File: src/rtl/reg_file_stk.sv
// Register file with MOV/INC/DEC/LOAD/FLIP ops and a CALL/RET return-address stack.
// Optional build macro RF_STACK_WRAP_EN: CALL on a full stack overwrites the oldest entry instead of faulting.
module reg_file_stk #(
  parameter int DATA_W    = 8,
  parameter int NREGS     = 16,
  parameter int ADDR_W    = 10,
  parameter int STK_DEPTH = 4
) (
  input  logic                     clk,
  input  logic                     start,
  input  logic [2:0]               op,
  input  logic [$clog2(NREGS)-1:0] src,
  input  logic [$clog2(NREGS)-1:0] dst,
  input  logic [3:0]               imm,
  input  logic [DATA_W-1:0]        load_data,
  input  logic [ADDR_W-1:0]        pc,
  input  logic [$clog2(NREGS)-1:0] rd_sel,
  output logic [DATA_W-1:0]        rd_data,
  output logic                     src_zero,
  output logic [ADDR_W-1:0]        ret_addr,
  output logic                     ret_valid,
  output logic                     stk_full,
  output logic                     stk_empty,
  output logic                     err
);
  localparam int SEL_W  = $clog2(NREGS);
  localparam int CNT_W  = $clog2(STK_DEPTH + 1);
  localparam int PTR_W  = $clog2(STK_DEPTH);
  localparam int BIT_RAW = (DATA_W > 1) ? $clog2(DATA_W) : 1;
  localparam int BIT_W  = (BIT_RAW > 4) ? 4 : BIT_RAW;

  localparam logic [2:0] OP_NOP  = 3'b000;
  localparam logic [2:0] OP_MOV  = 3'b001;
  localparam logic [2:0] OP_INC  = 3'b010;
  localparam logic [2:0] OP_DEC  = 3'b011;
  localparam logic [2:0] OP_LOAD = 3'b100;
  localparam logic [2:0] OP_CALL = 3'b101;
  localparam logic [2:0] OP_RET  = 3'b110;
  localparam logic [2:0] OP_FLIP = 3'b111;

  logic [DATA_W-1:0] regs_q [NREGS];
  logic [DATA_W-1:0] regs_d [NREGS];
  logic [ADDR_W-1:0] stk_q  [STK_DEPTH];
  logic [ADDR_W-1:0] stk_d  [STK_DEPTH];
  logic [CNT_W-1:0]  cnt_q, cnt_d;
  logic [ADDR_W-1:0] ret_addr_q, ret_addr_d;
  logic              ret_valid_q, ret_valid_d;
  logic              stk_full_q, stk_full_d;
  logic              stk_empty_q, stk_empty_d;
  logic              err_q, err_d;

  logic [DATA_W-1:0] src_val, dst_val, rd_val, step, wr_val;
  logic              wr_en, dst_ok;
  logic [PTR_W-1:0]  push_idx, top_idx;
  logic              unused_imm;

  assign unused_imm = ^imm;

  // Index 0 and out-of-range indices both read as zero.
  always_comb begin
    src_val = '0;
    dst_val = '0;
    rd_val  = '0;
    if (src != '0 && 32'(src) < NREGS)       src_val = regs_q[src];
    if (dst != '0 && 32'(dst) < NREGS)       dst_val = regs_q[dst];
    if (rd_sel != '0 && 32'(rd_sel) < NREGS) rd_val  = regs_q[rd_sel];
  end

  assign dst_ok   = (dst != '0) && (32'(dst) < NREGS);
  assign step     = DATA_W'(imm[2:0]) + DATA_W'(1);
  assign push_idx = PTR_W'(cnt_q);
  assign top_idx  = PTR_W'(cnt_q - CNT_W'(1));

  always_comb begin
    regs_d      = regs_q;
    stk_d       = stk_q;
    cnt_d       = cnt_q;
    ret_addr_d  = ret_addr_q;
    ret_valid_d = 1'b0;
    err_d       = err_q;
    wr_en       = 1'b0;
    wr_val      = '0;

    case (op)
      OP_MOV: begin
        wr_en  = 1'b1;
        wr_val = (src == dst) ? '0 : src_val;
      end
      OP_INC: begin
        wr_en  = 1'b1;
        wr_val = src_val + step;
      end
      OP_DEC: begin
        wr_en  = 1'b1;
        wr_val = src_val - step;
      end
      OP_LOAD: begin
        wr_en  = 1'b1;
        wr_val = load_data;
      end
      OP_FLIP: begin
        wr_en  = 1'b1;
        wr_val = dst_val ^ (DATA_W'(1) << imm[BIT_W-1:0]);
      end
      OP_CALL: begin
        if (cnt_q != CNT_W'(STK_DEPTH)) begin
          stk_d[push_idx] = pc + ADDR_W'(1);
          cnt_d           = cnt_q + CNT_W'(1);
        end else begin
`ifdef RF_STACK_WRAP_EN
          // Full stack: slide everything down one slot, dropping the oldest.
          for (int i = 0; i < STK_DEPTH - 1; i++) stk_d[i] = stk_q[i+1];
          stk_d[STK_DEPTH-1] = pc + ADDR_W'(1);
`else
          err_d = 1'b1;
`endif
        end
      end
      OP_RET: begin
        if (cnt_q != '0) begin
          ret_addr_d  = stk_q[top_idx];
          ret_valid_d = 1'b1;
          cnt_d       = cnt_q - CNT_W'(1);
        end else begin
          err_d = 1'b1;
        end
      end
      OP_NOP:  ;
      default: ;
    endcase

    if (wr_en && dst_ok) regs_d[dst] = wr_val;
    regs_d[0] = '0;

    stk_full_d  = (cnt_d == CNT_W'(STK_DEPTH));
    stk_empty_d = (cnt_d == '0);
  end

  always_ff @(posedge clk) begin
    if (start) begin
      for (int i = 0; i < NREGS; i++)     regs_q[i] <= '0;
      for (int i = 0; i < STK_DEPTH; i++) stk_q[i]  <= '0;
      cnt_q       <= '0;
      ret_addr_q  <= '0;
      ret_valid_q <= 1'b0;
      stk_full_q  <= 1'b0;
      stk_empty_q <= 1'b1;
      err_q       <= 1'b0;
    end else begin
      regs_q      <= regs_d;
      stk_q       <= stk_d;
      cnt_q       <= cnt_d;
      ret_addr_q  <= ret_addr_d;
      ret_valid_q <= ret_valid_d;
      stk_full_q  <= stk_full_d;
      stk_empty_q <= stk_empty_d;
      err_q       <= err_d;
    end
  end

  assign rd_data   = rd_val;
  assign src_zero  = (src_val == '0);
  assign ret_addr  = ret_addr_q;
  assign ret_valid = ret_valid_q;
  assign stk_full  = stk_full_q;
  assign stk_empty = stk_empty_q;
  assign err       = err_q;

endmodule

File: config.mk
export PLATFORM = asap7
export DESIGN_NAME = reg_file_stk
export DESIGN_NICKNAME = d
export VERILOG_FILES = /design/src/rtl/reg_file_stk.sv
export SDC_FILE = /design/constraint.sdc
export NUM_CORES = 1
export LEC_CHECK = 0
export ABC_AREA = 1
export BUFFER_PORTS_ARGS = -buffer_cell BUFx2_ASAP7_75t_R
export CORE_MARGIN = 1.2
export CORE_UTILIZATION = 55
export CORNER = BC
export CTS_CLUSTER_SIZE = 28
export DETAILED_ROUTE_END_ITERATION = 12
export PLACE_DENSITY = 0.83
export SYNTH_ARGS = -nofsm -noshare
export SYNTH_HDL_FRONTEND = slang
export SYNTH_SLANG_ARGS = --single-unit
File: constraint.sdc
# times in ps, capacitances in fF
create_clock -name clk -period 335 [get_ports clk]
set_clock_uncertainty 5 [all_clocks]
set_input_delay 67 -clock clk [delete_from_list [all_inputs] [get_ports clk]]
set_output_delay 67 -clock clk [all_outputs]
set_load 3 [all_outputs]
; Word level (Yosys, flattened, before mapping)
; Cells that the tools add are included.
[op_classes]
magnitude_cmp = 7
n_bitwise = 7
div_mod_pow = 0
addsub = 6
mul = 0
eq_ne = 12
n_reduce_logical = 15
mux = 31
shift = 1
[ops]
columns = op, count
row1 = 128-bit bitwise mux, 1
row2 = 8-bit binary-select mux with 4-bit select, 3
row3 = 8-bit 2-to-1 mux, 11
row4 = 40-bit bitwise mux, 1
row5 = 8-bit case mux with 5 select lines, 1
row6 = 8-bit demux with 4-bit select, 1
row7 = 10-bit 2-to-1 mux, 3
row8 = 10-bit binary-select mux with 2-bit select, 1
row9 = 10-bit demux with 2-bit select, 1
row10 = "3-bit equality test, second input constant", 5
row11 = "5-bit >= comparator, second input constant", 3
row12 = 4-bit inverter with 5-bit output, 3
row13 = 4-bit nonzero test, 3
row14 = "10-bit by 1-bit adder with 10-bit output, second input constant", 1
row15 = 8-bit by 4-bit adder with 8-bit output, 1
row16 = 8-bit zero test, 1
row17 = "1-bit by 3-bit left shift with 8-bit output, first input constant", 1
row18 = 8-bit by 4-bit subtractor with 8-bit output, 1
row19 = 8-bit bitwise XOR, 1
row20 = "3-bit by 2-bit equality test with 1-bit output, second input constant", 2
row21 = "3-bit >= comparator, second input constant", 2
row22 = 3-bit 2-to-1 mux, 2
row23 = 2-bit inverter with 3-bit output, 2
row24 = 3-bit case mux with 2 select lines, 1
row25 = other kinds (20), 27
[totals]
mem_bits_ro = 0
reg_bits = 185
elab_cells = 105
mem_count = 0
latch_bits = 0
ram_bits = 0

; Depth between registers and ports, before layout
; Gate-level depths: netlist (run 1).
[logic_depth]
depth_word = 8
ltp_mapped = 17
ltp_nobuf = 15

; Worst setup path before layout (run 1)
; No wires, ideal clock.
[synth_timing]
kind = in2reg
start = input src[1]
end = register regs_q[57] (netlist bit)
setup_ps = 12.5
path_stages = 15
required_time_ps = 317.5
path_slack_ps = -18.1
arrival_ps = 335.6
cell_sequence = BUFx3 > BUFx3 > AO21x1 > AOI21x1 > NOR2x1 > NOR2x2 > NOR2x1 > INVx1 > FAx1 > INVx1 > AO32x1 > AO21x1 > AOI21x1 > BUFx2 > AOI21x1
[synth_between]
elab_chain_cells = 8
word_cells_on_any_way = 12
cone_classes = add/sub (2) / eq/ne (1) / mux (7) / bitwise (1) / reduce/logical (1)
[synth_rtl]
columns = item, line
row1 = start: declaration, 12  ; input logic [$clog2(NREGS)-1:0] src,
row2 = 4-bit inverter with 5-bit output (implied by the code), 64  ; if (src != '0 && 32'(src) < NREGS) src_val = regs_q[src];
row3 = 8-bit binary-select mux with 4-bit select, 64
row4 = 8-bit 2-to-1 mux (implied by the code) (2 in series), 64
row5 = 8-bit 2-to-1 mux, 64
row6 = "8-bit by 4-bit subtractor with 8-bit output, or another cell as far along", 95  ; wr_val = src_val - step;
row7 = 8-bit case mux with 5 select lines *, 84  ; case (op)
row8 = 128-bit bitwise mux *, 132  ; if (wr_en && dst_ok) regs_d[dst] = wr_val;
row9 = end signal: assignment, 150  ; regs_q <= regs_d;
row10 = end: declaration, 41  ; logic [DATA_W-1:0] regs_q [NREGS];
; Mark *: on every way between the ends. The rest lies on a longest branch, timed or not. The select of a mux whose other input is x is not followed.
; A chain may end at the register's enable or synchronous reset.

; Worst setup path in the final report (run 1)
[layout_timing]
start = register regs_q[61] (netlist bit)
end = output src_zero
[layout_between]
elab_chain_cells = 5
[layout_rtl]
columns = item, line
row1 = 8-bit binary-select mux with 4-bit select, 64
row2 = 8-bit 2-to-1 mux (implied by the code) (2 in series), 64
row3 = 8-bit 2-to-1 mux, 64
row4 = 8-bit zero test, 162  ; assign src_zero = (src_val == '0);
row5 = end: declaration, 19  ; output logic src_zero,
; Every way passes these cells. The select of a mux whose other input is x is not followed.

==> results of run 1 <==
[kinds of logic (layout without fill, tap and decap cells)]
| group | after synthesis | count (layout) | share of synthesized area [%] |
|---|---|---|---|
| buffers and inverters | 361 | 519 | 11.1 |
| AO/OA/AOI/OAI | 782 | 782 | 44.8 |
| flip-flops | 177 | 177 | 27.7 |
| AND/OR/NAND/NOR | 278 | 278 | 14.8 |
| adder cells (fa/ha/maj) | 1 | 1 | 0.109 |
| XOR/XNOR | 17 | 17 | 1.47 |
[power breakdown]
group	switching (uW)	total [uW]	internal (uW)
combinational	320	543	223
clock	415	758	342
sequential	18.9	843	824
total	754	2140	1390
[worst max path at each step]
stage | slack (ps) | from | end | cells after the start
2_1_floorplan | -3 | src[0] | regs_q[60] | 17
3_3_place_gp | -32 | src[0] | regs_q[76] | 16
3_5_place_dp | -36 | src[0] | regs_q[97] | 15
4_1_cts | 1 | regs_q[93] | src_zero | 10
5_1_grt | -3 | regs_q[18] | src_zero | 8
6_report | 3 | regs_q[61] | src_zero | 10
[Yosys cell counts, drive strengths merged]
| cell type | number | area share (%) |
|---|---|---|
| OR3 | 5 | 0.23 |
| AO21 | 302 | 14 |
| XNOR2 | 6 | 0.52 |
| NAND3 | 14 | 1.3 |
| OAI22 | 12 | 0.94 |
| NOR2 | 96 | 5.2 |
| AND4 | 1 | 0.055 |
| AOI211 | 10 | 0.94 |
| OR2 | 1 | 0.047 |
| OAI21 | 54 | 3.4 |
| XOR2 | 11 | 0.95 |
| INV | 258 | 6.2 |
| AO22 | 52 | 3.7 |
| AND5 | 1 | 0.063 |
| BUF | 103 | 4.9 |
| AO221 | 22 | 1.7 |
| AOI21 | 221 | 14 |
| OR4 | 1 | 0.055 |
| AOI22 | 5 | 0.39 |
| AND3 | 27 | 1.3 |
| AND2 | 38 | 1.8 |
| OA21 | 100 | 5.5 |
| OA211 | 2 | 0.13 |
| FA | 1 | 0.11 |
| AOI221 | 1 | 0.11 |
| NOR3 | 3 | 0.33 |
| AO32 | 1 | 0.063 |
| DFFHQN | 177 | 28 |
| NAND2 | 91 | 4.5 |
[area by class of cell]
type	instances	area share (%)
Sequential cell	177	24.4
Timing Repair Buffer	228	10.3
Clock inverter	15	2.06
Multi-Input combinational cell	1078	54.1
Tap cell	134	1.85
Inverter	258	5.55
Clock buffer	17	1.59
Timing Repair inverter	1	0.0483
[metrics by stage]
stage          hold slack [ps]  std cells  TNS (ps)  cell area, sq um
6_report                  23.1       1908         0               211
5_1_grt                   19.6       1908     -3.47               211
4_1_cts                   20.9       1891         0               209
3_5_place_dp              31.2       1846     -2772               200
3_3_place_gp              30.8       1846     -2503               200
2_1_floorplan             30.1       1616     -36.0               187
[critical path, stage by stage (launching register included)]
cell and delay, ps:
DFFHQNx1 43, INVx1 12, NAND2x1 12, AO21x1 17, NAND2x1 10, INVx1 9
NOR2x1 11, NOR2x1 13, AND4x1 23, AND5x1 26, BUFx3 16
[per-layer routing]
layer	vias up	global-route usage [%]	part of all wire, %
M4	119	3.70	15
M3	1281	26.7	49
M5	6	3.26	3.1
M2	8229	30.7	33
M1	5749	-	-
M7	-	0	0
M6	0	0	0.10
[repair_timing]
action | in CTS | in global routing
setup endpoints to repair | 1 | 4
setup buffers | 13 | 16
gates resized for setup | 16 | 13
cloned | 0 | 1
pin swaps | 9 | 11
[flip-flops by register name (all words and copies together), names as in the netlist]
register   count
ret_addr      10
stk_full       1
err            1
cnt_q          3
ret_valid      1
stk_q         40
regs_q       120
stk_empty      1
==> impl_metrics.csv, run 1 <==
group,metric,value,unit
route,ant_nets,0,
setup_path,path_max_fanout,2,
clock_tree,clk_path_buf_depth,2,
power,powerDensity,10100,nW/um^2
finish,final_common_cell,"AO21x1",
global_route,grt_pass1_vias,13500,
clock_tree,path_clk_slew,17,ps
sta,max_freq,3010,MHz
synthesis,postSynthAreaPerCell,0.115,sq um
setup_path,r2r_cells,14,
power,p_leak,0.133,uW
synthesis,synthDistinctLibCells,43,
setup_path,cp.arrival,260,ps
floorplan,rows,67,
finish,n_fill_cell,1604,
run_status,outcome,"finished, final reports clean",
setup_path,regToRegStartpoint,"regs_q[0]",
clock_tree,cts_buffers,17,
sta,setup_viol,0,
clock_tree,worst_skew_pair.late_latency,70,ps
synthesis,syn_nets,1656,
floorplan,die_y,20.8,um
power,power.total,2140,uW
finish,area.growth.synth_to_final,13.3,%
min_path,hold_depth,3,
clock_tree,clockRootBuffer,"BUFx4",
setup_path,critical_path_class,"reg2out",
route,drc_errors,0,
global_route,grt_max_degree,89,
route,drtIter0Drc,366,
route,wl_m2,1.61,mm
global_route,grt_pass1_wl,7.30,mm
min_path,hold_class,"in2reg",
route,wl_m4,730,um
clock_tree,clock-sinks,177,
min_path,hp-start,"pc[3]",
route,first_pass_iters,5,
global_route,overflow,0,
placed_design,gp_congestion,0.641,
placed_design,pre_cts_ws,-35.7,ps
placed_design,hpwl,3.55,mm
sta,tightest_slew,182,ps
sta,drv_slew,0,
placed_design,io_buffers,60,
route,wl_per_cell,2.54,um
finish,regArea,51.6,sq um
setup_path,cp-start-kind,"flip-flop",
sta,post-route-min-period,332,ps
job,drv_cap,0,
synthesis,synth_seq_area_share,27.7,%
route,wirelength,4.85,mm
route,routed-via-count,15400,
sta,post-route-period-util,99.2,%
sta,layout_setup_ws,2.63,ps
synthesis,yosys_warnings,1,
finish,layout.nets,1801,
finish,insertedDiodeCount,0,
route,wl_m3,2.35,mm
clock_tree,cts_tree,"done",
power,peakVddDrop,5.57,mV
finish,drive_above_1_share,26.5,%
floorplan,core_area,332,sq um
route,viasPerCell,8.06,
floorplan,die_area,433,sq um
finish,final_cell_mix,"302 x AO21x1, 241 x INVx1, 221 x AOI21x1, 176 x DFFHQNx1, 129 x BUFx3",
finish,final_util,63.6,%
sta,rsz0062_at_grt,"true",
setup_path,end_kind,"primary output",
setup_path,rr_endpoint,"regs_q[97]",
global_route,grt_usage,13.3,%
min_path,worstHoldEndpoint,"stk_q[33]",
clock_tree,cts-hold-fix-buffers,0,
setup_path,r2r_slack,33,ps
floorplan,initial_utilization,56.1,%
synthesis,synth-seq-cells,177,
sta,max_slew_margin,43.2,%
finish,multi_input_area,114,sq um
synthesis,syn_area,186,sq um
synthesis,synth_cells,1616,
sta,hold_violations,0,
setup_path,required,263,ps
clock_tree,htree_levels,4,
floorplan,die_w,20.8,um
floorplan,io_pins,62,
No activity file was read; power rests on OpenSTA's default activity.
==> inputs of run 2 (changes only) <==
--- a/config.mk
+++ b/config.mk
@@ -7,12 +7,14 @@
 export LEC_CHECK = 0
 export ABC_AREA = 1
 export BUFFER_PORTS_ARGS = -buffer_cell BUFx2_ASAP7_75t_R
+export CELL_PAD_IN_SITES_DETAIL_PLACEMENT = 0
+export CELL_PAD_IN_SITES_GLOBAL_PLACEMENT = 2
 export CORE_MARGIN = 1.2
-export CORE_UTILIZATION = 55
+export CORE_UTILIZATION = 37
 export CORNER = BC
 export CTS_CLUSTER_SIZE = 28
 export DETAILED_ROUTE_END_ITERATION = 12
-export PLACE_DENSITY = 0.83
+export PLACE_DENSITY = 0.86
 export SYNTH_ARGS = -nofsm -noshare
 export SYNTH_HDL_FRONTEND = slang
 export SYNTH_SLANG_ARGS = --single-unit
==> impl_metrics.csv, run 2 (synthesized netlist as in run 1, its figures left out) <==
group,metric,value,unit
finish,drive_above_1_share,26.4,%
run_status,outcome,"finished with violations",
floorplan,io_pins,62,
sta,max_freq,2980,MHz
clock_tree,clk_path_buf_depth,2,
route,drc_errors,0,
global_route,grt_pass1_vias,13300,
floorplan,core_area,495,sq um
clock_tree,cts-hold-fix-buffers,0,
clock_tree,clock-sinks,177,
setup_path,r2r_cells,14,
power,peakVddDrop,4.70,mV
finish,largest_reg_flops,120,
route,viasPerCell,7.73,
clock_tree,htree_levels,4,
global_route,m2_usage,24.9,%
setup_path,required,263,ps
power,power.total,2390,uW
finish,regMostFlops,"regs_q",
power,p_seq_share,35.5,%
global_route,m3_usage,20.3,%
setup_path,cp-start-kind,"input port",
setup_path,end_kind,"primary output",
global_route,grt_pass1_wl,7.69,mm
power,powerDensity,11200,nW/um^2
clock_tree,worst_skew_pair.late_latency,72,ps
power,netSwitchingFraction,32.0,%
power,internal_power,1620,uW
min_path,hold_depth,3,
floorplan,initial_utilization,37.7,%
clock_tree,cts_buffers,17,
setup_path,cp_num_buf_inv,4,
power,combPwrFrac,22.7,%
setup_path,crit_family,"simple AND/OR/NAND/NOR gates",
finish,final_common_cell,"AO21x1",
placed_design,hpwl,3.98,mm
sta,hold_violations,0,
placed_design,place_inst,1889,
sta,rsz0062_at_grt,"true",
route,drtIter0Drc,334,
power,pwr-share-clk,41.8,%
setup_path,cpPeakStageDelay,26,ps
floorplan,die_y,24.8,um
floorplan,die_area,617,sq um
setup_path,rr_endpoint,"regs_q[36]",
finish,area.growth.synth_to_final,14.7,%
sta,layout_setup_ws,-0.517,ps
placed_design,io_buffers,60,
job,drv_cap,0,
route,wl_per_cell,2.68,um
sta,max_slew_margin,55.0,%
clock_tree,cts_tree,"done",
route,wirelength,5.19,mm
route,ant_nets,0,
setup_path,cp_slowest_cell,"AND5x1",
sta,setup_viol,1,
sta,tightest_slew,144,ps
global_route,overflow,0,
finish,fin_cells,1939,
floorplan,die_w,24.8,um
global_route,grt_usage,10.2,%
setup_path,cp.arrival,264,ps
clock_tree,clockRootBuffer,"BUFx8",
setup_path,r2r_slack,40,ps
placed_design,pre_cts_ws,-26.4,ps
power,switchingPower,763,uW
power,p_leak,0.135,uW
setup_path,critical_path_class,"in2out",
finish,n_fill_cell,2553,
floorplan,rows,82,
min_path,hp-start,"pc[9]",
placed_design,gp_congestion,0.596,
global_route,grt_max_degree,60,
finish,insertedDiodeCount,0,
finish,final_cell_mix,"302 x AO21x1, 243 x INVx1, 221 x AOI21x1, 175 x DFFHQNx1, 129 x BUFx3",
setup_path,regToRegStartpoint,"regs_q[0]",
run_status,violations,"setup timing",
sta,fin_setup_tns,-0.517,ps
min_path,hold_class,"in2reg",
clock_tree,path_clk_slew,14,ps
sta,post-route-min-period,336,ps
route,routed-via-count,15000,
setup_path,path_cells,"BUFx2 -> BUFx4f -> BUFx12f -> OA21x2 -> AOI21x1 -> NAND2x1 -> NAND2x2 -> AND2x2 -> AND4x1 -> AND5x1 -> BUFx3",
min_path,worstHoldEndpoint,"stk_q[29]",
global_route,grt_use_m4,2.20,%
finish,layout.nets,1802,
sta,drv_slew,0,
sta,post-route-period-util,100,%
setup_path,path_max_fanout,11,
route,first_pass_iters,4,
global_route,grt-busiest-layer,"M2",
-- run 2: how the worst max path moves through the flow --
stage	slack, ps	startpoint	cells after the start	end
after floorplan	-3	src[0]	17	regs_q[60]
after global placement	-25	src[0]	17	regs_q[28]
after detailed placement	-26	src[0]	17	regs_q[28]
after CTS	0.3	src[1]	11	src_zero
after global routing	-7	regs_q[12]	11	src_zero
final	-0.5	src[1]	11	src_zero
-- run 2: area by class of cell --
type / instances / area [sq um] / area share [%]
well taps: 164 / 4.78 / 2.24
flip-flops and latches: 177 / 51.6 / 24.1
repair buffers: 229 / 21.9 / 10.2
clock inverters: 12 / 3.47 / 1.62
clock buffers: 20 / 6.05 / 2.83
repair inverters: 1 / 0.0583 / 0.0273
multi-input cells: 1078 / 114 / 53.4
inverters: 258 / 11.6 / 5.45
-- run 2: worst reg2reg max path: stages (launching register included) --
cell and delay, ps:
DFFHQNx1 47, AO21x1 24, OAI21x1 10, NOR2x1 11
NOR2x1 16, NOR2x2 15, NAND2x2 13, FAx1 16
INVx1 20, NAND3x2 14, NAND2x2 14, XOR2x1 17
AOI21x1 15, BUFx6f 21, AOI21x1 14
-- run 2: what timing repair did --
item / in CTS / in global routing
cloned: 1 / 0
setup endpoints to repair: 1 / 1
setup buffers: 13 / 4
resized for setup: 10 / 5
pin swaps: 4 / 3
-- run 2: layer usage --
layer  share of wire [%]  wire (um)  vias to the layer above
M1                     -          -                     5751
M2                    42       2180                     8365
M3                    48       2520                      800
M4                   7.7        402                       66
M5                   1.7         86                        0
M6                     0          0                        0
M7                     0          0                        -
-- run 2: per-stage QoR --
stage                     utilization, %  instance area, sq um  hold WS [ps]
after detailed placement            40.8                   202          31.2
after global placement              40.8                   202          30.8
final                               43.2                   214          20.6
after floorplan                        -                   187          30.1
after global routing                43.2                   214          20.4
after CTS                           43.1                   213          22.4
-- run 2: power groups by stage --
| stage | clock [uW] | combinational [uW] | sequential (uW) |
|---|---|---|---|
| floorplan | 0 | 402 | 867 |
| detailed placement | 0 | 530 | 871 |
| finish | 998 | 542 | 846 |
| global placement | 0 | 527 | 871 |
| global route | 1030 | 563 | 846 |
| CTS | 999 | 539 | 846 |
==> inputs of run 3 (changes only) <==
--- a/config.mk
+++ b/config.mk
@@ -14,6 +14,7 @@
 export CORNER = BC
 export CTS_CLUSTER_SIZE = 28
 export DETAILED_ROUTE_END_ITERATION = 12
+export MAX_ROUTING_LAYER = M5
 export PLACE_DENSITY = 0.86
 export SYNTH_ARGS = -nofsm -noshare
 export SYNTH_HDL_FRONTEND = slang
==> impl_metrics.csv, run 3 (synthesized netlist as in run 1, its figures left out) <==
group,metric,value,unit
sta,post-route-min-period,332,ps
finish,final_cell_mix,"302 x AO21x1, 243 x INVx1, 221 x AOI21x1, 177 x DFFHQNx1, 123 x BUFx3",
finish,regMostFlops,"regs_q",
clock_tree,path_clk_slew,13,ps
clock_tree,clk_path_buf_depth,2,
route,routed-via-count,15000,
setup_path,cp-start-kind,"input port",
sta,fin_setup_tns,0,ps
power,powerDensity,11200,nW/um^2
global_route,grt_pass1_vias,13100,
finish,area.growth.synth_to_final,15.1,%
clock_tree,worst_skew_pair.late_latency,66,ps
power,peakVddDrop,4.68,mV
min_path,hp-start,"pc[3]",
global_route,grt_pass1_wl,7.69,mm
clock_tree,cts_tree,"done",
route,ant_nets,0,
sta,hold_slack,29.1,ps
finish,drive_above_1_share,26.5,%
sta,setup_viol,0,
setup_path,critical_path_class,"in2out",
job,drv_cap,0,
sta,drv_slew,0,
floorplan,core_area,495,sq um
route,drc_errors,0,
route,wl_per_cell,2.70,um
finish,n_fill_cell,2465,
sta,hold_violations,0,
clock_tree,cts_buffers,17,
floorplan,io_pins,62,
sta,rsz0062_at_grt,"true",
placed_design,hpwl,3.98,mm
floorplan,die_area,617,sq um
finish,layout.nets,1805,
finish,insertedDiodeCount,0,
route,drtIter0Drc,362,
floorplan,initial_utilization,37.7,%
setup_path,critPathLaunch,"src[1]",
sta,post-route-period-util,99.2,%
finish,largest_reg_flops,120,
setup_path,cp.arrival,260,ps
power,power.total,2390,uW
clock_tree,clock-sinks,177,
setup_path,required,263,ps
min_path,hold_class,"in2reg",
placed_design,gp_congestion,0.672,
finish,final_util,43.4,%
setup_path,path_max_fanout,5,
route,viasPerCell,7.72,
floorplan,rows,82,
clock_tree,clockRootBuffer,"BUFx8",
sta,max_freq,3010,MHz
clock_tree,htree_levels,4,
sta,tightest_slew,254,ps
placed_design,io_buffers,60,
finish,final_common_cell,"AO21x1",
route,wirelength,5.23,mm
setup_path,end_kind,"primary output",
floorplan,die_w,24.8,um
global_route,grt_max_degree,89,
route,first_pass_iters,4,
power,p_leak,0.135,uW
global_route,overflow,0,
floorplan,die_y,24.8,um
global_route,grt_usage,13.2,%
run_status,outcome,"finished, final reports clean",
clock_tree,cts-hold-fix-buffers,0,
sta,max_slew_margin,20.7,%
setup_path,regToRegStartpoint,"regs_q[104]",
-- run 3: changes by cell type in the layout (fill, tap and decap cells not counted), sizes merged --
cell	previous run	this run
INV	262	264
BUF	249	250
-- run 3: per-stage QoR --
stage / cell area, sq um / cells / worst slack [ps]
after floorplan: 187 / 1616 / -3.07
after detailed placement: 202 / 1884 / -22.3
after global placement: 202 / 1884 / -21.7
after CTS: 213 / 1929 / 0.457
after global routing: 215 / 1942 / -0.983
final: 215 / 1942 / 2.83
-- run 3: final timing paths --
path / endpoint / slack (ps) / depth (start not counted)
setup / recovery: src_zero / 3 / 12
hold / removal: stk_q[33] / 29 / 3
setup reg to reg: regs_q[34] / 45 / 15
hold reg to reg: stk_q[32] / 32 / 1
-- run 3: power by group --
group / switching, uW / total [uW] / leakage [uW] / internal, uW
logic: 322 / 547 / 0.0986 / 225
clock network: 435 / 1000 / 0.00775 / 566
registers: 18.9 / 846 / 0.0291 / 827
-- run 3: critical path, cell delays in order --
cell	delay (ps)
BUFx3	16
BUFx6f	18
BUFx3	16
BUFx3	17
OAI21x1	7
OAI21x1	9
OAI21x1	11
NOR2x1	13
NOR2x1	13
AND4x1	22
AND5x1	27
BUFx3	16
-- run 3: area by class of cell --
type	instances	area (sq um)	share of cell area (%)
inverter	258	11.6	5.43
timing repair buffer	231	22.5	10.5
clock inverter	13	3.75	1.75
timing repair inverter	2	0.117	0.0543
sequential	177	51.6	24.0
multi-input combinational	1078	114	53.3
tap	164	4.78	2.23
clock buffer	19	5.98	2.78
-- run 3: timing repair --
| action | CTS | global route |
|---|---|---|
| hold endpoints to repair | 0 | 0 |
| pin swaps | 7 | 9 |
| endpoints found under the setup margin | 1 | 2 |
| cloned | 1 | 3 |
| setup buffers | 12 | 10 |
| resized for setup | 16 | 14 |
-- run 3: per-layer routing --
metal	GRT usage, %	part of all wire, %	vias up	wire length (um)
M3	20.2	48	888	2520
M2	24.7	41	8264	2160
M4	2.58	8.8	90	461
M6	-	0	0	0
M7	-	0	-	0
M5	1.88	1.8	0	93
M1	-	-	5757	-
